===== src/rtl/cpu_ctrl_pkg.sv =====
// Shared constants for the single-bus CPU control sequencer: opcodes, ALU codes,
// FSM states, instruction classes and fault codes.
package cpu_ctrl_pkg;

    localparam logic [4:0] OPC_ADD  = 5'b00011;
    localparam logic [4:0] OPC_SUB  = 5'b00100;
    localparam logic [4:0] OPC_AND  = 5'b00101;
    localparam logic [4:0] OPC_OR   = 5'b00110;
    localparam logic [4:0] OPC_SHR  = 5'b00111;
    localparam logic [4:0] OPC_SHRA = 5'b01000;
    localparam logic [4:0] OPC_SHL  = 5'b01001;
    localparam logic [4:0] OPC_ROR  = 5'b01010;
    localparam logic [4:0] OPC_ROL  = 5'b01011;
    localparam logic [4:0] OPC_MUL  = 5'b01111;
    localparam logic [4:0] OPC_DIV  = 5'b10000;
    localparam logic [4:0] OPC_NEG  = 5'b10001;
    localparam logic [4:0] OPC_NOT  = 5'b10010;
    localparam logic [4:0] OPC_NOP  = 5'b11010;
    localparam logic [4:0] OPC_HALT = 5'b11011;

    localparam logic [3:0] CTRL_ALU_PASS = 4'd0;
    localparam logic [3:0] CTRL_ALU_ADD  = 4'd1;
    localparam logic [3:0] CTRL_ALU_SUB  = 4'd2;
    localparam logic [3:0] CTRL_ALU_AND  = 4'd3;
    localparam logic [3:0] CTRL_ALU_OR   = 4'd4;
    localparam logic [3:0] CTRL_ALU_SHR  = 4'd5;
    localparam logic [3:0] CTRL_ALU_SHRA = 4'd6;
    localparam logic [3:0] CTRL_ALU_SHL  = 4'd7;
    localparam logic [3:0] CTRL_ALU_ROR  = 4'd8;
    localparam logic [3:0] CTRL_ALU_ROL  = 4'd9;
    localparam logic [3:0] CTRL_ALU_MUL  = 4'd10;
    localparam logic [3:0] CTRL_ALU_DIV  = 4'd11;
    localparam logic [3:0] CTRL_ALU_NEG  = 4'd12;
    localparam logic [3:0] CTRL_ALU_NOT  = 4'd13;

    localparam logic [1:0] FAULT_NONE    = 2'd0;
    localparam logic [1:0] FAULT_ILLEGAL = 2'd1;
    localparam logic [1:0] FAULT_TIMEOUT = 2'd2;

    typedef enum logic [3:0] {
        ST_IDLE      = 4'd0,
        ST_T0        = 4'd1,
        ST_T1        = 4'd2,
        ST_T2        = 4'd3,
        ST_T3        = 4'd4,
        ST_T4        = 4'd5,
        ST_T5        = 4'd6,
        ST_T6        = 4'd7,
        ST_HALT      = 4'd8,
`ifdef CTRL_SINGLE_STEP_EN
        ST_FAULT     = 4'd9,
        ST_STEP_WAIT = 4'd10
`else
        ST_FAULT     = 4'd9
`endif
    } ctrl_state_t;

    typedef enum logic [2:0] {
        CLS_TWO_OP  = 3'd0,
        CLS_UNARY   = 3'd1,
        CLS_MULDIV  = 3'd2,
        CLS_NOP     = 3'd3,
        CLS_HALT    = 3'd4,
        CLS_ILLEGAL = 3'd5
    } instr_class_t;

endpackage


===== src/rtl/cpu_opcode_decode.sv =====
// Combinational opcode decode: 5-bit opcode field to instruction class and ALU code.
module cpu_opcode_decode
    import cpu_ctrl_pkg::*;
(
    input  logic [4:0]   opcode,
    output instr_class_t instr_class,
    output logic [3:0]   alu_op
);

    always_comb begin
        instr_class = CLS_ILLEGAL;
        alu_op      = CTRL_ALU_PASS;
        case (opcode)
            OPC_ADD:  begin instr_class = CLS_TWO_OP; alu_op = CTRL_ALU_ADD;  end
            OPC_SUB:  begin instr_class = CLS_TWO_OP; alu_op = CTRL_ALU_SUB;  end
            OPC_AND:  begin instr_class = CLS_TWO_OP; alu_op = CTRL_ALU_AND;  end
            OPC_OR:   begin instr_class = CLS_TWO_OP; alu_op = CTRL_ALU_OR;   end
            OPC_SHR:  begin instr_class = CLS_TWO_OP; alu_op = CTRL_ALU_SHR;  end
            OPC_SHRA: begin instr_class = CLS_TWO_OP; alu_op = CTRL_ALU_SHRA; end
            OPC_SHL:  begin instr_class = CLS_TWO_OP; alu_op = CTRL_ALU_SHL;  end
            OPC_ROR:  begin instr_class = CLS_TWO_OP; alu_op = CTRL_ALU_ROR;  end
            OPC_ROL:  begin instr_class = CLS_TWO_OP; alu_op = CTRL_ALU_ROL;  end
            OPC_MUL:  begin instr_class = CLS_MULDIV; alu_op = CTRL_ALU_MUL;  end
            OPC_DIV:  begin instr_class = CLS_MULDIV; alu_op = CTRL_ALU_DIV;  end
            OPC_NEG:  begin instr_class = CLS_UNARY;  alu_op = CTRL_ALU_NEG;  end
            OPC_NOT:  begin instr_class = CLS_UNARY;  alu_op = CTRL_ALU_NOT;  end
            OPC_NOP:  instr_class = CLS_NOP;
            OPC_HALT: instr_class = CLS_HALT;
            default:  instr_class = CLS_ILLEGAL;
        endcase
    end

endmodule


===== src/rtl/cpu_control_sequencer.sv =====
// Hardwired Moore control unit for the single-bus CPU datapath (fetch, decode, ALU sequencing).
// Define CTRL_SINGLE_STEP_EN to add the step input and the STEP_WAIT park state.
module cpu_control_sequencer
    import cpu_ctrl_pkg::*;
#(
    parameter int IR_WIDTH    = 32,
    parameter int OPC_MSB     = 31,
    parameter int MEM_TIMEOUT = 255
) (
    input  logic                clock,
    input  logic                clear,
`ifdef CTRL_SINGLE_STEP_EN
    input  logic                step,
`endif
    input  logic                run,
    input  logic                mem_ready,
    input  logic [IR_WIDTH-1:0] IR,
    output logic                PCout,
    output logic                Zlowout,
    output logic                Zhighout,
    output logic                MDRout,
    output logic                MARin,
    output logic                MDRin,
    output logic                IRin,
    output logic                Yin,
    output logic                Zin,
    output logic                PCin,
    output logic                LOin,
    output logic                HIin,
    output logic                IncPC,
    output logic                Read,
    output logic                Gra,
    output logic                Grb,
    output logic                Grc,
    output logic                Rin,
    output logic                Rout,
    output logic [3:0]          alu_op,
    output logic                done,
    output logic                halted,
    output logic [1:0]          fault
);

    localparam int CNT_W = $clog2(MEM_TIMEOUT + 1);

    ctrl_state_t  state;
    ctrl_state_t  after_done;
    instr_class_t op_class;
    instr_class_t dec_class;
    logic [3:0]   op_alu;
    logic [3:0]   dec_alu;
    logic [1:0]   fault_r;
    logic [CNT_W-1:0] tmo_cnt;
    logic         start_ok;
    logic         unused_ir;

    assign unused_ir = ^IR;

    cpu_opcode_decode u_decode (
        .opcode      (IR[OPC_MSB -: 5]),
        .instr_class (dec_class),
        .alu_op      (dec_alu)
    );

    always_comb begin
`ifdef CTRL_SINGLE_STEP_EN
        after_done = ST_STEP_WAIT;
        start_ok   = run && step;
`else
        after_done = run ? ST_T0 : ST_IDLE;
        start_ok   = run;
`endif
    end

    always_ff @(posedge clock) begin
        if (clear) begin
            state    <= ST_IDLE;
            op_class <= CLS_NOP;
            op_alu   <= CTRL_ALU_PASS;
            fault_r  <= FAULT_NONE;
            tmo_cnt  <= '0;
        end else begin
            case (state)
                ST_IDLE: if (start_ok) state <= ST_T0;
                ST_T0: begin
                    state   <= ST_T1;
                    tmo_cnt <= '0;
                end
                // The MEM_TIMEOUT-th consecutive stalled T1 cycle is the last one.
                ST_T1: begin
                    if (mem_ready) begin
                        state   <= ST_T2;
                        tmo_cnt <= '0;
                    end else if (tmo_cnt == CNT_W'(MEM_TIMEOUT - 1)) begin
                        state   <= ST_FAULT;
                        fault_r <= FAULT_TIMEOUT;
                    end else begin
                        tmo_cnt <= tmo_cnt + CNT_W'(1);
                    end
                end
                ST_T2: begin
                    op_class <= dec_class;
                    op_alu   <= dec_alu;
                    case (dec_class)
                        CLS_HALT:    state <= ST_HALT;
                        CLS_ILLEGAL: begin
                            state   <= ST_FAULT;
                            fault_r <= FAULT_ILLEGAL;
                        end
                        default:     state <= ST_T3;
                    endcase
                end
                ST_T3: state <= (op_class == CLS_NOP)    ? after_done : ST_T4;
                ST_T4: state <= (op_class == CLS_UNARY)  ? after_done : ST_T5;
                ST_T5: state <= (op_class == CLS_TWO_OP) ? after_done : ST_T6;
                ST_T6: state <= after_done;
`ifdef CTRL_SINGLE_STEP_EN
                ST_STEP_WAIT: if (step && run) state <= ST_T0;
`endif
                ST_HALT:  state <= ST_HALT;
                ST_FAULT: state <= ST_FAULT;
                default:  state <= ST_IDLE;
            endcase
        end
    end

    always_comb begin
        {PCout, Zlowout, Zhighout, MDRout} = '0;
        {MARin, MDRin, IRin, Yin, Zin, PCin, LOin, HIin, IncPC, Read} = '0;
        {Gra, Grb, Grc, Rin, Rout} = '0;
        alu_op = CTRL_ALU_PASS;
        done   = 1'b0;
        halted = (state == ST_HALT) || (state == ST_FAULT);
        fault  = fault_r;
        case (state)
            ST_T0: {PCout, MARin, IncPC, Zin} = '1;
            ST_T1: {Zlowout, PCin, Read, MDRin} = '1;
            ST_T2: {MDRout, IRin} = '1;
            ST_T3: begin
                case (op_class)
                    CLS_TWO_OP: {Grb, Rout, Yin} = '1;
                    CLS_UNARY: begin
                        {Grb, Rout, Zin} = '1;
                        alu_op = op_alu;
                    end
                    CLS_MULDIV: {Gra, Rout, Yin} = '1;
                    default:    done = 1'b1;
                endcase
            end
            ST_T4: begin
                case (op_class)
                    CLS_UNARY: {Zlowout, Gra, Rin, done} = '1;
                    CLS_MULDIV: begin
                        {Grb, Rout, Zin} = '1;
                        alu_op = op_alu;
                    end
                    default: begin
                        {Grc, Rout, Zin} = '1;
                        alu_op = op_alu;
                    end
                endcase
            end
            ST_T5: begin
                if (op_class == CLS_MULDIV) {Zlowout, LOin} = '1;
                else                        {Zlowout, Gra, Rin, done} = '1;
            end
            ST_T6: {Zhighout, HIin, done} = '1;
            default: ;
        endcase
    end

endmodule


===== config.mk =====
export PLATFORM = asap7
export DESIGN_NAME = cpu_control_sequencer
export DESIGN_NICKNAME = d
export VERILOG_FILES = /design/src/rtl/cpu_ctrl_pkg.sv /design/src/rtl/cpu_opcode_decode.sv /design/src/rtl/cpu_control_sequencer.sv
export SDC_FILE = /design/constraint.sdc
export NUM_CORES = 1
export LEC_CHECK = 0
export ABC_CLOCK_PERIOD_IN_PS = 230
export BUFFER_PORTS_ARGS = -buffer_cell BUFx3_ASAP7_75t_R
export CORE_UTILIZATION = 45
export CORNER = BC
export CTS_CLUSTER_DIAMETER = 50
export DETAILED_ROUTE_END_ITERATION = 16
export MAX_ROUTING_LAYER = M5
export PLACE_DENSITY_LB_ADDON = 0.15
export RECOVER_POWER = 50
export SETUP_SLACK_MARGIN = 20.0
export SLEW_MARGIN = 20
export SYNTH_ARGS = -nofsm -noshare
export SYNTH_HDL_FRONTEND = slang
export SYNTH_SLANG_ARGS = --single-unit

===== constraint.sdc =====
# times in ps, capacitances in fF
create_clock -name clock -period 230 [get_ports clock]
set_clock_uncertainty 10 [all_clocks]
set_input_delay 46 -clock clock [delete_from_list [all_inputs] [get_ports clock]]
set_output_delay 46 -clock clock [all_outputs]
set_load 5 [all_outputs]

===== asap7_excerpts/config.mk =====
# From asap7/config.mk (excerpt)
# A value set with ?= is a default, which the design's own settings replace.
export DONT_USE_CELLS          = *x1p*_ASAP7* *xp*_ASAP7*
export DONT_USE_CELLS          += SDF* ICG*
export MIN_ROUTING_LAYER       ?= M2
export MIN_CLK_ROUTING_LAYER   ?= M4
export MAX_ROUTING_LAYER       ?= M7

===== asap7_excerpts/tech.lef =====
# From asap7/lef/asap7_tech_1x_201209.lef (excerpt)
LAYER M1
  TYPE ROUTING ;
  DIRECTION VERTICAL ;
  PITCH 0.036 ;
  WIDTH 0.018 ;
END M1
LAYER M2
  TYPE ROUTING ;
  DIRECTION HORIZONTAL ;
  WIDTH 0.018 ;
  PITCH 0.045 0.036 ;
END M2
LAYER M3
  TYPE ROUTING ;
  DIRECTION VERTICAL ;
  PITCH 0.036 ;
  WIDTH 0.018 ;
END M3
LAYER M4
  TYPE ROUTING ;
  DIRECTION HORIZONTAL ;
  PITCH 0.048 ;
  WIDTH 0.024 ;
END M4
LAYER M5
  TYPE ROUTING ;
  DIRECTION VERTICAL ;
  PITCH 0.048 ;
  WIDTH 0.024 ;
END M5
LAYER M6
  TYPE ROUTING ;
  DIRECTION HORIZONTAL ;
  PITCH 0.064 ;
  WIDTH 0.032 ;
END M6
LAYER M7
  TYPE ROUTING ;
  DIRECTION VERTICAL ;
  PITCH 0.064 ;
  WIDTH 0.032 ;
  TYPE ROUTING ;
  DIRECTION VERTICAL ;
END M7
# From asap7/lef/asap7sc7p5t_28_R_1x_220121a.lef (excerpt)
SITE asap7sc7p5t
  CLASS CORE ;
  SIZE 0.054 BY 0.270 ;
END asap7sc7p5t

===== asap7_excerpts/setRC.tcl =====
# From asap7/setRC.tcl (excerpt)
# Resistance in kohm and capacitance in fF, per um of wire. Final timing uses extracted values instead.
set_layer_rc -layer M2 -resistance 4.62311E-02 -capacitance 1.84542E-01
set_layer_rc -layer M3 -resistance 3.63251E-02 -capacitance 1.53955E-01
set_layer_rc -layer M4 -resistance 2.03083E-02 -capacitance 1.89434E-01
set_layer_rc -layer M5 -resistance 1.93005E-02 -capacitance 1.71593E-01
set_layer_rc -layer M6 -resistance 1.18619E-02 -capacitance 1.76146E-01
set_layer_rc -layer M7 -resistance 1.25311E-02 -capacitance 1.47030E-01
set_wire_rc -signal -resistance 3.23151E-02 -capacitance 1.73323E-01
set_wire_rc -clock -resistance 5.13971E-02 -capacitance 1.44549E-01

===== asap7_excerpts/cells.lib =====
/* Parts of the Liberty data used for synthesis and timing (excerpt, values as in the source). It
   holds, for a selection of cell families, the type with the most total area after synthesis of run
   1. Some cells of the worst setup path after layout of run 1 are included. Some of that path's
   arcs have their delay table, with only the index points near the path's slews and loads. Where
   several tables fit an arc's edges, the slowest sets its delay; tables that set no delay on this
   path are left out. Units and nominal conditions, the same in each file, are given once.
   Everything else is left out. */
/* asap7/lib/NLDM/asap7sc7p5t_AO_RVT_FF_nldm_211120.lib.gz */
library (asap7sc7p5t_AO_RVT_FF_nldm_211120) {
  delay_model : table_lookup;
  capacitive_load_unit (1,ff);
  leakage_power_unit : "1pW";
  time_unit : "1ps";
  voltage_unit : "1V";
  nom_temperature : 0;
  nom_voltage : 0.77;
  operating_conditions (PVT_0P77V_0C) {
    process : 1;
    temperature : 0;
    voltage : 0.77;
  }
  lu_table_template (delay_template_7x7_x1) {
    variable_1 : input_net_transition;
    variable_2 : total_output_net_capacitance;
  }
  cell (AO32x1_ASAP7_75t_R) {
    area : 0.11664;
    pin (Y) {
      direction : output;
      function : "(A1 * A2 * A3) + (B1 * B2)";
      max_capacitance : 46.08;
      timing () {
        related_pin : "A2";
        timing_sense : positive_unate;
        timing_type : combinational;
        when : "(A1 * A3 * !B1 * !B2)";
        cell_rise (delay_template_7x7_x1) {
          index_1 ("5, 10, 20");
          index_2 ("0.72, 1.44");
          values ( \
            "16.8222, 19.3459", \
            "17.8329, 20.3579", \
            "19.8181, 22.3486" \
          );
        }
      }
    }
    pin (A1) {
      direction : input;
      capacitance : 0.555933;
    }
    pin (A2) {
      direction : input;
      capacitance : 0.469737;
    }
    pin (A3) {
      direction : input;
      capacitance : 0.517448;
    }
    pin (B1) {
      direction : input;
      capacitance : 0.485909;
    }
    pin (B2) {
      direction : input;
      capacitance : 0.443089;
    }
  }
}
/* asap7/lib/NLDM/asap7sc7p5t_INVBUF_RVT_FF_nldm_220122.lib.gz */
library (asap7sc7p5t_INVBUF_RVT_FF_nldm_211120) {
  lu_table_template (delay_template_7x7_x1) {
    variable_1 : input_net_transition;
    variable_2 : total_output_net_capacitance;
  }
  cell (BUFx6f_ASAP7_75t_R) {
    area : 0.1458;
    pin (Y) {
      direction : output;
      function : "A";
      max_capacitance : 184.32;
      timing () {
        related_pin : "A";
        timing_sense : positive_unate;
        timing_type : combinational;
        cell_rise (delay_template_7x7_x1) {
          index_1 ("5, 10, 20");
          index_2 ("2.88, 5.76, 11.52");
          values ( \
            "11.1796, 12.8783, 15.8158", \
            "12.7552, 14.4453, 17.3573", \
            "15.2904, 17.0001, 19.9247" \
          );
        }
      }
    }
    pin (A) {
      direction : input;
      capacitance : 1.33316;
    }
  }
}
/* asap7/lib/NLDM/asap7sc7p5t_OA_RVT_FF_nldm_211120.lib.gz */
library (asap7sc7p5t_OA_RVT_FF_nldm_211120) {
  lu_table_template (delay_template_7x7_x1) {
    variable_1 : input_net_transition;
    variable_2 : total_output_net_capacitance;
  }
  cell (OA21x2_ASAP7_75t_R) {
    area : 0.10206;
    leakage_power () {
      value : 118.393;
    }
    pin (Y) {
      direction : output;
      function : "(A1 * B) + (A2 * B)";
      max_capacitance : 92.16;
      timing () {
        related_pin : "A2";
        timing_sense : positive_unate;
        timing_type : combinational;
        cell_rise (delay_template_7x7_x1) {
          index_1 ("10, 20");
          index_2 ("1.44, 2.88, 5.76");
          values ( \
            "16.5926, 19.1316, 23.4977", \
            "19.3188, 21.8512, 26.2193" \
          );
        }
      }
    }
    pin (A1) {
      direction : input;
      capacitance : 0.618357;
    }
    pin (A2) {
      direction : input;
      capacitance : 0.64849;
    }
    pin (B) {
      direction : input;
      capacitance : 0.636321;
    }
  }
}
/* asap7/lib/NLDM/asap7sc7p5t_SIMPLE_RVT_FF_nldm_211120.lib.gz */
library (asap7sc7p5t_SIMPLE_RVT_FF_nldm_250407) {
  lu_table_template (delay_template_7x7) {
    variable_1 : input_net_transition;
    variable_2 : total_output_net_capacitance;
  }
  cell (AND3x1_ASAP7_75t_R) {
    area : 0.08748;
    cell_leakage_power : 64.4823;
    leakage_power () {
      value : 64.4823;
    }
    pin (Y) {
      direction : output;
      function : "(A * B * C)";
      max_capacitance : 46.08;
    }
    pin (A) {
      direction : input;
      capacitance : 0.653322;
    }
    pin (B) {
      direction : input;
      capacitance : 0.612447;
    }
    pin (C) {
      direction : input;
      capacitance : 0.645417;
    }
  }
  cell (AND4x1_ASAP7_75t_R) {
    area : 0.10206;
    pin (Y) {
      direction : output;
      function : "(A * B * C * D)";
      max_capacitance : 46.08;
      timing () {
        related_pin : "B";
        timing_sense : positive_unate;
        timing_type : combinational;
        cell_rise (delay_template_7x7) {
          index_1 ("10, 20");
          index_2 ("0.72, 1.44, 2.88, 5.76");
          values ( \
            "21.2481, 24.134, 28.9659, 37.358", \
            "23.2168, 26.0965, 30.9288, 39.3194" \
          );
        }
      }
    }
    pin (A) {
      direction : input;
      capacitance : 0.65759;
    }
    pin (B) {
      direction : input;
      capacitance : 0.613859;
    }
    pin (C) {
      direction : input;
      capacitance : 0.612111;
    }
    pin (D) {
      direction : input;
      capacitance : 0.630056;
    }
  }
}
/* asap7/lib/NLDM/asap7sc7p5t_SEQ_RVT_FF_nldm_220123.lib */
library (asap7sc7p5t_SEQ_RVT_FF_nldm_220123) {
  cell (DFFHQNx1_ASAP7_75t_R) {
    area : 0.2916;
    leakage_power () {
      value : 150.698;
    }
    pin (QN) {
      direction : output;
      function : "IQN";
      max_capacitance : 46.08;
    }
    pin (CLK) {
      direction : input;
      capacitance : 0.52201;
    }
    pin (D) {
      direction : input;
      capacitance : 0.62135;
    }
    ff (IQN,IQNN) {
      clocked_on : "CLK";
      next_state : "!D";
    }
  }
}

==> Word level (Yosys, flattened, before mapping) <==
Index checks and enable logic that the tools add are counted.
{ "totals": {"register_bits": 21, "inputBits": 36, "output_inout_bits": 27, "wordCells": 102} }
{ "op_classes": {"addsub": 1, "eq_ne": 36, "n_mux": 44, "reduce_logical": 16} }
{ "ops": {"columns": ["op", "count"], "rows": [
  ["case mux 4 bit (13 select lines)", 1],
  ["case mux 4 bit (10 select lines)", 1],
  ["== test 5 x 4 -> 1 bit, second input constant", 5],
  ["== test 5 bit, second input constant", 5],
  ["== test 5 x 3 -> 1 bit, second input constant", 4],
  ["2-to-1 mux 4 bit", 5],
  ["2-to-1 mux 1 bit", 17],
  ["== test 4 x 3 -> 1 bit, second input constant", 4],
  ["2-to-1 mux 8 bit", 2],
  ["case mux 4 bit (2 select lines)", 2],
  ["case mux 8 bit (2 select lines)", 1],
  ["case mux 3 bit (5 select lines)", 1],
  ["OR reduction 2 bit", 6],
  ["2-to-1 mux 3 bit", 3],
  ["OR reduction 9 bit", 1],
  ["adder 8 x 1 -> 8 bit, second input constant", 1],
  ["== test 4 x 2 -> 1 bit, second input constant", 2],
  ["== test 4 bit, second input constant", 2],
  ["== test 8 bit, second input constant", 1],
  ["!= test 2 bit, second input constant", 4],
  ["case mux 1 bit (2 select lines)", 4],
  ["== test 3 x 2 -> 1 bit, second input constant", 2],
  ["== test 3 bit, second input constant", 2],
  ["2-to-1 mux 2 bit", 3],
  ["other kinds (14)", 18]
]} }

==> Logic depth before layout (Yosys ltp) <==
Gate-level depths: netlist of run 1.
{ "depth": {"ltp_word": 6, "mapped_depth": 7, "depth_no_buf": 5} }

==> Modules after synthesis <==
Synthesis of run 1 repeated with hierarchy kept, for this count alone.
{ "hier_totals": {"cells_unflattened": 222, "hier_area_um2": 24.509} }
{ "by_module_without_submodules": {"columns": ["module", "instances", "cells_per_inst", "area_per_inst_um2", "seq_area_each_um2"], "rows": [
  ["cpu_control_sequencer", 1, 182, 20.660, 6.124],
  ["cpu_opcode_decode", 1, 40, 3.849, 0.000]
]} }

==> Least setup slack after synthesis of run 1 <==
Ideal clock, no wire load.
{ "synth_path": {"path_kind": "reg-to-output", "start": "register state[1]", "end": "output Gra", "t_arrival_ps": 178.2, "t_required_ps": 174.0, "slack_ps": -4.2, "stages_incl_launch_ff": 8, "n_path_buf": 2, "cell_sequence": "DFFHQNx1 > BUFx4f > INVx2 > AND2x2 > AO32x1 > AO32x1 > BUFx2 > AO21x1"} }
{ "synth_via": {"elab_chain_cells": 2, "elab_cells_between_ends": 4, "cone_classes": "3 x eq/ne; 1 x mux"} }
{ "synth_lines": {"columns": ["element", "line_no", "text"], "rows": [
  ["start: declaration", "cpu_control_sequencer.sv:45", "ctrl_state_t state;"],
  ["start signal: assignment", "cpu_control_sequencer.sv:112", "ST_T3: state <= (op_class == CLS_NOP) ? after_done : ST_T4;"],
  ["start signal: assignment", "cpu_control_sequencer.sv:113", "ST_T4: state <= (op_class == CLS_UNARY) ? after_done : ST_T5;"],
  ["start signal: assignment", "cpu_control_sequencer.sv:114", "ST_T5: state <= (op_class == CLS_TWO_OP) ? after_done : ST_T6;"],
  ["== test 4 x 3 -> 1 bit", "cpu_control_sequencer.sv:134", "case (state)"],
  ["case mux 1 bit (3 select lines) (*)", "cpu_control_sequencer.sv:134", null],
  ["end: declaration", "cpu_control_sequencer.sv:32", "output logic Gra,"]
]} }
Every way passes the cells marked *; elsewhere a longest branch is shown, timed or not.

==> Worst setup path after layout of run 1 <==
{ "layout_path": {"start": "register state[0]", "end": "output done"} }
{ "layout_via": {"elab_chain_cells": 2, "elab_cells_between_ends": 5, "cone_classes": "4 x eq/ne; 1 x mux"} }
{ "layout_lines": {"columns": ["element", "line_no", "text"], "rows": [
  ["== test 4 x 3 -> 1 bit", "cpu_control_sequencer.sv:134", null],
  ["case mux 1 bit (4 select lines) (*)", "cpu_control_sequencer.sv:134", null],
  ["end: declaration", "cpu_control_sequencer.sv:38", "output logic done,"]
]} }
Marks and branches as above.

==> Use of the excerpt's cells after synthesis of run 1 <==
{ "synth_cell_usage": {"columns": ["cell_type", "count", "area_um2"], "rows": [
  ["DFFHQNx1", 21, 6.124],
  ["AND3x1", 20, 1.750],
  ["OA21x2", 14, 1.429],
  ["AO32x1", 3, 0.350],
  ["AND4x1", 3, 0.306],
  ["BUFx6f", 1, 0.146],
  ["other types (26)", 147, 13.618],
  ["total", 209, 23.722]
]} }

==> Worst setup path after layout of run 1, arc by arc <==
Extracted parasitics: loads include the wires, and delays are computed at the effective capacitance, not at the whole load.
{ "layout_launch": {"path_kind": "reg-to-output", "launch_clock_arrival_ps": 35.1} }
{ "layout_path_arcs": {"columns": ["cell_type", "arc", "edge_in_out", "input_wire_delay_ps", "in_slew_ps", "output_load_fF", "arc_delay_ps"], "rows": [
  ["DFFHQNx2", "CLK to QN", "rise to fall", 0.0, 27.4, 6.57, 57.3],
  ["INVx3", "A to Y", "fall to rise", 1.0, 31.9, 2.40, 10.4],
  ["AND4x1", "B to Y", "rise to rise", 0.3, 12.6, 1.58, 25.0],
  ["AO32x1", "A2 to Y", "rise to rise", 0.2, 16.1, 0.53, 18.4],
  ["AO32x1", "B1 to Y", "rise to rise", 0.0, 8.7, 2.38, 23.6],
  ["OA21x2", "A2 to Y", "rise to rise", 0.2, 19.7, 1.41, 19.2],
  ["BUFx6f", "A to Y", "rise to rise", 0.1, 8.6, 5.19, 13.5]
]} }
{ "layout_path_end": {"t_arrival_ps": 204.7, "t_required_ps": 174.0, "slack_ps": -30.7} }

==> results of run 1 <==
## cell usage after synthesis (2+ instances only)
library cell | instances | area (um^2)
DFFHQNx1_ASAP7_75t_R | 21 | 6.12
AND3x1_ASAP7_75t_R | 20 | 1.75
INVx1_ASAP7_75t_R | 18 | 0.787
BUFx2_ASAP7_75t_R | 16 | 1.17
NAND2x1_ASAP7_75t_R | 15 | 1.31
AO21x1_ASAP7_75t_R | 14 | 1.22
OA21x2_ASAP7_75t_R | 14 | 1.43
OR3x1_ASAP7_75t_R | 13 | 1.14
AND2x2_ASAP7_75t_R | 12 | 1.05
NOR2x1_ASAP7_75t_R | 10 | 0.875
OA211x2_ASAP7_75t_R | 8 | 0.933
OAI21x1_ASAP7_75t_R | 6 | 0.700
OR2x2_ASAP7_75t_R | 5 | 0.437
XOR2x2_ASAP7_75t_R | 5 | 0.802
AOI21x1_ASAP7_75t_R | 4 | 0.467
AND4x1_ASAP7_75t_R | 3 | 0.306
AO32x1_ASAP7_75t_R | 3 | 0.350
OR4x1_ASAP7_75t_R | 3 | 0.306
OR5x1_ASAP7_75t_R | 3 | 0.350
AOI211x1_ASAP7_75t_R | 2 | 0.350
BUFx3_ASAP7_75t_R | 2 | 0.175
INVx2_ASAP7_75t_R | 2 | 0.117
## stage by stage
step	setup slack (ps)	power (mW)
6_report	-30.7	0.414
2_1_floorplan	8.04	0.267
4_1_cts	-29.6	0.399
3_5_place_dp	4.29	0.291
3_3_place_gp	3.87	0.291
5_1_grt	-36.5	0.425
## cell families (layout without fill, tap and decap cells)
group,Yosys count,after routing,synth area share [%]
compound gates,54,54,25.4
simple gates,86,86,33.0
flops,21,21,25.8
buf+inv,41,103,10.9
xor+xnor,7,7,4.79
## sequential cells by signal, indices dropped and copies added, names as in the netlist
signal / cells
op_class: 3
fault: 2
op_alu: 4
state: 4
tmo_cnt: 8
## path summary, 6_finish.rpt
kind	endpoint	slack, ps	depth (start not counted)
max	done	-31	6
min	fault[1]	10	2
min reg2reg	tmo_cnt[3]	35	2
max reg2reg	tmo_cnt[6]	-10	9
## what timing repair did
item,4_1_cts,5_1_grt
pin swaps,6,15
setup endpoints to repair,27,31
setup buffers,16,12
resized for setup,42,14
## layout make-up
type / count / share of cell area [%]
well taps: 52 / 4.52
repair buffers: 78 / 24.9
multi-input cells: 147 / 47.6
clock buffers: 4 / 1.35
flip-flops and latches: 21 / 18.4
inverters: 21 / 3.22
## routing by layer
metal  vias up  global-route usage, %  wire [um]
M1         836                      -          -
M2        1065                   16.2        211
M3          79                   13.0        231
M4          18                   1.84         30
M5           0                   2.22         15
M6           0                      -          0
M7           -                      -          0
## report_power, final
group	switching [mW]	internal, mW
clock	0.0437	0.0472
sequential	0.00794	0.147
combinational	0.0807	0.0882
total	0.132	0.282
## critical path, cell delays in order (launching register included)
cell and delay, ps:
DFFHQNx2_ASAP7_75t_R 57, INVx3_ASAP7_75t_R 10, AND4x1_ASAP7_75t_R 25, AO32x1_ASAP7_75t_R 18
AO32x1_ASAP7_75t_R 24, OA21x2_ASAP7_75t_R 19, BUFx6f_ASAP7_75t_R 13
==> results.toml, run 1 <==
[finish]
final-instance-count-excl-fill = 323
layout.area.seq_um2 = 6.17
areaGrowthSynthToFinish_pct = 41.4
final_cell_area_um2 = 33.5
utilization_pct = 66.5
multi_input_gate_area_um2 = 16.0
layout_commonest_cell = "BUFx3_ASAP7_75t_R"
nNetsFinal = 308
post_route_cells_drive_above_1_share_pct = 55.0
insertedDiodeCount = 0
fillers = 278
layout.cells.most_common_list = "BUFx3_ASAP7_75t_R (49), BUFx6f_ASAP7_75t_R (27), AND3x1_ASAP7_75t_R (18), DFFHQNx1_ASAP7_75t_R (18), INVx1_ASAP7_75t_R (15)"

[flow_run]
maxCapViolCount = 0

[cts]
number_of_cts_inserted_buffers = 3
cts_hold_buffers = 0
cts-htree-levels = 1
clockRootBuffer = "BUFx2_ASAP7_75t_R"
cts_tree = "built"
clk_pin_slew_ps = 27
clock_latency_on_the_worst_skew_pair_ps = 35
ctsLongestPathBuffers = 2
clock_sinks = 21

[floorplanning]
dieWidth_um = 9.26
initial_core_util_pct = 47.1
io_pins = 63
total_die_area_um2 = 85.7
floorplan.rows = 26
design.core.area_um2 = 50.4
die_h_um = 9.26

[synthesis]
mappedNetlistArea_um2 = 23.7
netlist-cell-type-count = 32
syn_inst = 209
avgSynthCellArea_um2 = 0.114
synth_nets = 245
synth.yosys.warnings = 1
async_flop_share_pct = 0
seq_area_frac_synth_pct = 25.8
ys_ff_latch = 21
synthFlopType = "DFFHQNx1_ASAP7_75t_R"

[power]
power-per-cell-area_nw_per_um2 = 12300
vdd_ir_drop_max_v = 0.00273
p_leak_nw = 27.5

[run_status]
failed_checks = "setup timing"
status = "finished with violations"

[drt]
drt-total-wl_um = 489
drt_iter0_drc = 48
wl_per_cell_um = 1.51
final_ant_viol_nets = 0
pre_antenna_drt_iters = 3
remaining_drc_errors = 0
vias_cell = 6.19
detailroute.via_count = 1998

[timing]
fmax_mhz = 3840
worst_slew_pin_slew_ps = 48.0
setup_total_negative_slack_ps = -318
drv_slew = 0
slew_margin_rel_pct = 85.0
whs_ps = 10.4
layout_setup_ws_ps = -30.7
period_minus_slack_ps = 261
setup-violations-final = 22
layout_worst_path_cycle_share_pct = 113
unrepaired_setup_endpoints_after_global_routing = "yes"
finalHoldViolations = 0

[critical_path]
r2r-start = "state[1]"
setup.worst_path.start = "state[0]"
worstPathMaxFanout = 6
crit_path_start_kind = "flop"
crit_required_ps = 174
crit_type = "reg2out"
endpoint_type_of_the_worst_setup_path = "primary output"
crit_path_arrival_time_ps = 205

[global_route]
grt_overflow = 0
wire_length_of_the_first_global_routing_pass_um = 774
grt_util_all_layers_pct = 8.91
first_global_vias = 1709
grt_max_degree = 13

[placed_design]
placed_cells = 291
buffer_ports.inserted = 35
place_congestion = 0.603
placed_cell_area_um2 = 28.5
hpwlAfterDp_um = 363

[worst_hold_path]
holdCritStartpoint = "clear"
holdCritPathClass = "in2reg"
No activity file was read; power rests on OpenSTA's default activity.
==> run 2, diff against run 1 <==
--- a/config.mk
+++ b/config.mk
@@ -5,7 +5,7 @@
 export SDC_FILE = /design/constraint.sdc
 export NUM_CORES = 1
 export LEC_CHECK = 0
-export ABC_CLOCK_PERIOD_IN_PS = 230
+export ABC_CLOCK_PERIOD_IN_PS = 330
 export BUFFER_PORTS_ARGS = -buffer_cell BUFx3_ASAP7_75t_R
 export CORE_UTILIZATION = 45
 export CORNER = BC
==> constraint.sdc (replaced) <==
# times in ps, capacitances in fF
create_clock -name clock -period 330 [get_ports clock]
set_clock_uncertainty 10 [all_clocks]
set_input_delay 66 -clock clock [delete_from_list [all_inputs] [get_ports clock]]
set_output_delay 66 -clock clock [all_outputs]
set_load 5 [all_outputs]
==> run 2 against run 1 <==
Net effect:
- the run now ends clean
- via count fell by 9.5%
- clock power fell by 30%
- core utilization fell by 12 points
- clock-buffer cell count did not move
- non-clock buffer count fell by 39
- flip-flop and latch count did not move
- critical path depth fell by 2
- sequential share of layout area rose by 4.0 points
- global-route usage fell by 0.79 points
- routed wire length fell by 12%
- die area did not move
- combinational power fell by 50%
==> results.toml, run 2 (synthesis gave the netlist of run 1 again) <==
[run_status]
status = "completed"

[cts]
clock_sinks = 21
clockRootBuffer = "BUFx2_ASAP7_75t_R"
clock_latency_on_the_worst_skew_pair_ps = 35
ctsLongestPathBuffers = 2
number_of_cts_inserted_buffers = 3
cts_hold_buffers = 0
clk_pin_slew_ps = 28
cts_tree = "built"
cts-htree-levels = 1

[finish]
nNetsFinal = 269
insertedDiodeCount = 0
layout.cells.most_common_list = "BUFx3_ASAP7_75t_R (36), AND3x1_ASAP7_75t_R (20), DFFHQNx1_ASAP7_75t_R (20)"
areaGrowthSynthToFinish_pct = 15.5
post_route_cells_drive_above_1_share_pct = 40.1
layout_top_registers = "tmo_cnt (8), op_alu (4), state (4)"
registers.top_by_ff_count = "tmo_cnt"
fillers = 311
layout_commonest_cell = "BUFx3_ASAP7_75t_R"
largest_register_ffs = 8

[power]
p_seq_share_pct = 42.4
p_leak_nw = 18.6
power.clock.fraction_pct = 24.6
power-per-cell-area_nw_per_um2 = 9380
comb_power_share_pct = 32.9
internal_power_uw = 174
vdd_ir_drop_max_v = 0.00218
switching_share_pct = 32.4
switchingPower_uw = 83.3

[critical_path]
crit_path_start_kind = "flop"
worstPathMaxFanout = 11
critical-path-slowest-cell = "DFFHQNx1_ASAP7_75t_R"
timing.critical_path.buf_inv = 2
crit_type = "reg2out"
endpoint_type_of_the_worst_setup_path = "primary output"
worstPathCellList = "NOR2x1 > NAND2x1 > INVx4 > BUFx3"
critPathMaxStageDelay_ps = 70
crit_path_arrival_time_ps = 227
crit_required_ps = 254
worst_path_dominant_cell_family = "simple AND/OR/NAND/NOR gates"

[drt]
dr_wl_m3_um = 193
drt-total-wl_um = 432
dr_wl_m4_um = 22
remaining_drc_errors = 0
drt_iter0_drc = 32
m2_length_um = 201
pre_antenna_drt_iters = 3
wl_per_cell_um = 1.52
vias_cell = 6.37
final_ant_viol_nets = 0
detailroute.via_count = 1808

[global_route]
grt_util_all_layers_pct = 8.11
grt_overflow = 0
grt_max_degree = 13
first_global_vias = 1623
wire_length_of_the_first_global_routing_pass_um = 726

[worst_hold_path]
holdCritPathClass = "in2reg"

[timing]
whs_ps = 29.8
fmax_mhz = 3300
finalHoldViolations = 0
worst_slew_pin_slew_ps = 82.0
setup-violations-final = 0
layout_setup_ws_ps = 27.1
unrepaired_setup_endpoints_after_global_routing = "no"
setup_total_negative_slack_ps = 0
slew_margin_rel_pct = 74.4
layout_worst_path_cycle_share_pct = 91.8
drv_slew = 0
period_minus_slack_ps = 303

[floorplanning]
floorplan.rows = 26
dieWidth_um = 9.26
initial_core_util_pct = 47.1
total_die_area_um2 = 85.7
die_h_um = 9.26
io_pins = 63
design.core.area_um2 = 50.4

[placed_design]
hpwlAfterDp_um = 336
buffer_ports.inserted = 35
place_congestion = 0.623
place_worst_setup_slack_ps = 64.5

[flow_run]
maxCapViolCount = 0
[run 2: cell count changes in the layout (fill, tap and decap cells not counted), sizes merged]
| cell | delta |
|---|---|
| BUF | -39 |
[run 2: worst paths after layout]
kind | cells after the start | slack (ps) | startpoint | to
setup / recovery | 4 | 27 | state[1] | IRin
hold / removal | 2 | 30 | clear | fault[1]
setup reg to reg | 5 | 94 | state[1] | op_alu[1]
hold reg to reg | 1 | 33 | op_alu[1] | op_alu[1]
[run 2: repair_timing]
| item | in CTS | in global routing |
|---|---|---|
| endpoints found under the setup margin | 0 | 2 |
| setup buffers | 0 | 4 |
| endpoints found under the hold margin | 0 | 0 |
| resized for setup | 0 | 2 |
[run 2: metrics by stage]
stage                     instance area [um^2]  std cells  util (%)  power, mW
final                                     27.4        284      54.4      0.257
after global routing                      27.4        284      54.4      0.265
after CTS                                 27.1        280      53.8      0.254
after detailed placement                  26.7        276      52.9      0.193
after global placement                    26.7        276      52.9      0.193
after floorplan                           23.7        209         -      0.184
[run 2: cell type report]
| type | instances | area, um^2 | share of cell area, % |
|---|---|---|---|
| flip-flops and latches | 21 | 6.14 | 22.4 |
| inverters | 21 | 0.991 | 3.62 |
| clock buffers | 4 | 0.452 | 1.65 |
| well taps | 52 | 1.52 | 5.53 |
| multi-input cells | 147 | 14.9 | 54.5 |
| repair buffers | 39 | 3.37 | 12.3 |
[run 2: power groups by stage]
stage          combinational [mW]  clock [mW]  sequential (mW)
3_3_place_gp               0.0797           0            0.114
5_1_grt                    0.0880      0.0675            0.109
4_1_cts                    0.0798      0.0645            0.110
3_5_place_dp               0.0797           0            0.114
2_1_floorplan              0.0756           0            0.108
6_report                   0.0847      0.0634            0.109
[run 2: worst reg2reg max path: cells and delay by family, from the launching register on]
family	cells	stage delay (ps)
buffers and inverters	1	22
AND/OR/NAND/NOR	2	76
flip-flops	1	70
AO/OA/AOI/OAI	2	47
[run 2: routing by layer]
layer	vias to the layer above	global-route usage, %	part of all wire [%]
M1	759	-	-
M2	947	16.0	47
M3	85	11.1	45
M4	17	1.32	5.1
M5	0	1.92	3.2
M6	0	-	0
M7	-	-	0
==> run 3, diff against run 2 <==
--- a/config.mk
+++ b/config.mk
@@ -11,10 +11,8 @@
 export CORNER = BC
 export CTS_CLUSTER_DIAMETER = 50
 export DETAILED_ROUTE_END_ITERATION = 16
-export MAX_ROUTING_LAYER = M5
 export PLACE_DENSITY_LB_ADDON = 0.15
-export RECOVER_POWER = 50
-export SETUP_SLACK_MARGIN = 20.0
+export RECOVER_POWER = 100
 export SLEW_MARGIN = 20
 export SYNTH_ARGS = -nofsm -noshare
 export SYNTH_HDL_FRONTEND = slang
==> run 3 against run 2 <==
Net effect:
- non-clock buffer count decreased by 4
- sequential share of layout area rose by 0.54 points
- critical path depth increased by 2
- setup slack got worse by 8.5 ps
- largest power group unchanged
- critical path type unchanged
- power shrank 3.1%
- worst hold slack worse by 0.16 ps
- register-to-register slack improved by 4 ps
==> results.toml, run 3 (synthesis gave the netlist of run 1 again) <==
[cts]
cts_tree = "built"
clk_pin_slew_ps = 27
clock_sinks = 21
ctsLongestPathBuffers = 2
clockRootBuffer = "BUFx2_ASAP7_75t_R"
cts_hold_buffers = 0
cts_resized = 0
clock_latency_on_the_worst_skew_pair_ps = 35
post-cts-setup-buffer-count = 0
cts-htree-levels = 1
number_of_cts_inserted_buffers = 3

[finish]
nNetsFinal = 265
registers.top_by_ff_count = "tmo_cnt"
insertedDiodeCount = 0
layout_commonest_cell = "BUFx2_ASAP7_75t_R"
areaGrowthSynthToFinish_pct = 12.5
post_route_cells_drive_above_1_share_pct = 38.2
largest_register_ffs = 8
layout.cells.most_common_list = "BUFx2_ASAP7_75t_R (29), DFFHQNx1_ASAP7_75t_R (21), AND3x1_ASAP7_75t_R (20)"
utilization_pct = 52.9
layout_top_registers = "tmo_cnt (8), op_alu (4), state (4)"

[drt]
drt_iter0_drc = 41
drt-total-wl_um = 425
pre_antenna_drt_iters = 4
detailroute.via_count = 1806
remaining_drc_errors = 0
wl_per_cell_um = 1.52
vias_cell = 6.45
final_ant_viol_nets = 0

[power]
vdd_ir_drop_max_v = 0.00218
switching_share_pct = 32.8
p_seq_share_pct = 44.0
comb_power_share_pct = 30.7
p_leak_nw = 17.5
power.clock.fraction_pct = 25.4
power-per-cell-area_nw_per_um2 = 9330
switchingPower_uw = 81.7
internal_power_uw = 167

[timing]
setup_total_negative_slack_ps = 0
finalHoldViolations = 0
slew_margin_rel_pct = 74.2
drv_slew = 0
period_minus_slack_ps = 311
unrepaired_setup_endpoints_after_global_routing = "no"
worst_slew_pin_slew_ps = 82.5
fmax_mhz = 3210
setup-violations-final = 0
layout_worst_path_cycle_share_pct = 94.4

[critical_path]
critPathMaxStageDelay_ps = 68
r2r.worst_path.cells = 5
endpoint_type_of_the_worst_setup_path = "primary output"
crit_type = "reg2out"
worstPathMaxFanout = 11
rrSetupSlack_ps = 98
crit_path_arrival_time_ps = 235
timing.critical_path.buf_inv = 2
critical-path-slowest-cell = "DFFHQNx1_ASAP7_75t_R"
setup.worst_path.start = "state[1]"
crit_required_ps = 254
cpMostUsedCell = "AO32x1_ASAP7_75t_R"
worst_r2r_endpoint = "op_alu[1]"
crit_path_start_kind = "flop"
worst_path_dominant_cell_family = "flip-flops"
worstPathCellList = "INVx1 > AND2x2 > AO32x1 > AO32x1 > OA21x2 > BUFx2"
r2r-start = "state[1]"

[global_route]
grt_max_degree = 13
wire_length_of_the_first_global_routing_pass_um = 723
grt_util_all_layers_pct = 6.23
grt_overflow = 0
first_global_vias = 1627

[worst_hold_path]
holdCritStartpoint = "clear"
hold_path_end = "fault[1]"
hold_depth = 2
holdCritPathClass = "in2reg"

[floorplanning]
floorplan.rows = 26
design.core.area_um2 = 50.4
die_h_um = 9.26
io_pins = 63
dieWidth_um = 9.26
total_die_area_um2 = 85.7
initial_core_util_pct = 47.1

[flow_run]
maxCapViolCount = 0

[placed_design]
hpwlAfterDp_um = 336
buffer_ports.inserted = 35
place_congestion = 0.552

[run_status]
status = "completed"
-- run 3: power by group through the flow --
| stage | registers [mW] | clock network, mW | logic (mW) |
|---|---|---|---|
| floorplan | 0.108 | 0 | 0.0756 |
| detailed placement | 0.114 | 0 | 0.0797 |
| global route | 0.110 | 0.0675 | 0.0797 |
| global placement | 0.114 | 0 | 0.0797 |
| CTS | 0.110 | 0.0645 | 0.0798 |
| finish | 0.110 | 0.0632 | 0.0764 |
-- run 3: worst max path at each step --
| stage | to | slack, ps | depth (start not counted) |
|---|---|---|---|
| final | done | 19 | 6 |
| after global routing | done | 9 | 6 |
| after CTS | done | 21 | 6 |
| after detailed placement | done | 65 | 6 |
| after global placement | done | 64 | 6 |
| after floorplan | Gra | 76 | 7 |
-- run 3: final cells by class --
class	instances	area, um^2
Fill cell	320	23.7
Multi-Input combinational cell	147	14.9
Sequential cell	21	6.12
Timing Repair Buffer	35	2.68
Tap cell	52	1.52
Inverter	21	0.977
Clock buffer	4	0.452
-- run 3: per-stage QoR --
step | cells | setup WS, ps | instance area [um^2] | total power, mW | hold WS [ps]
finish | 280 | 18.6 | 26.7 | 0.249 | 29.6
global route | 280 | 9.28 | 26.7 | 0.257 | 29.1
CTS | 280 | 21.3 | 27.1 | 0.254 | 29.2
detailed placement | 276 | 64.6 | 26.7 | 0.193 | 31.9
global placement | 276 | 64.1 | 26.7 | 0.193 | 32.0
floorplan | 209 | 75.8 | 23.7 | 0.184 | 30.5
-- run 3: per-layer routing --
metal | routed length (um) | vias to the layer above | track usage (%)
M7 | 0 | - | 0
M6 | 0 | 0 | 0
M2 | 190 | 941 | 15.7
M1 | - | 751 | -
M3 | 191 | 97 | 11.1
M4 | 29 | 17 | 1.65
M5 | 14 | 0 | 2.02
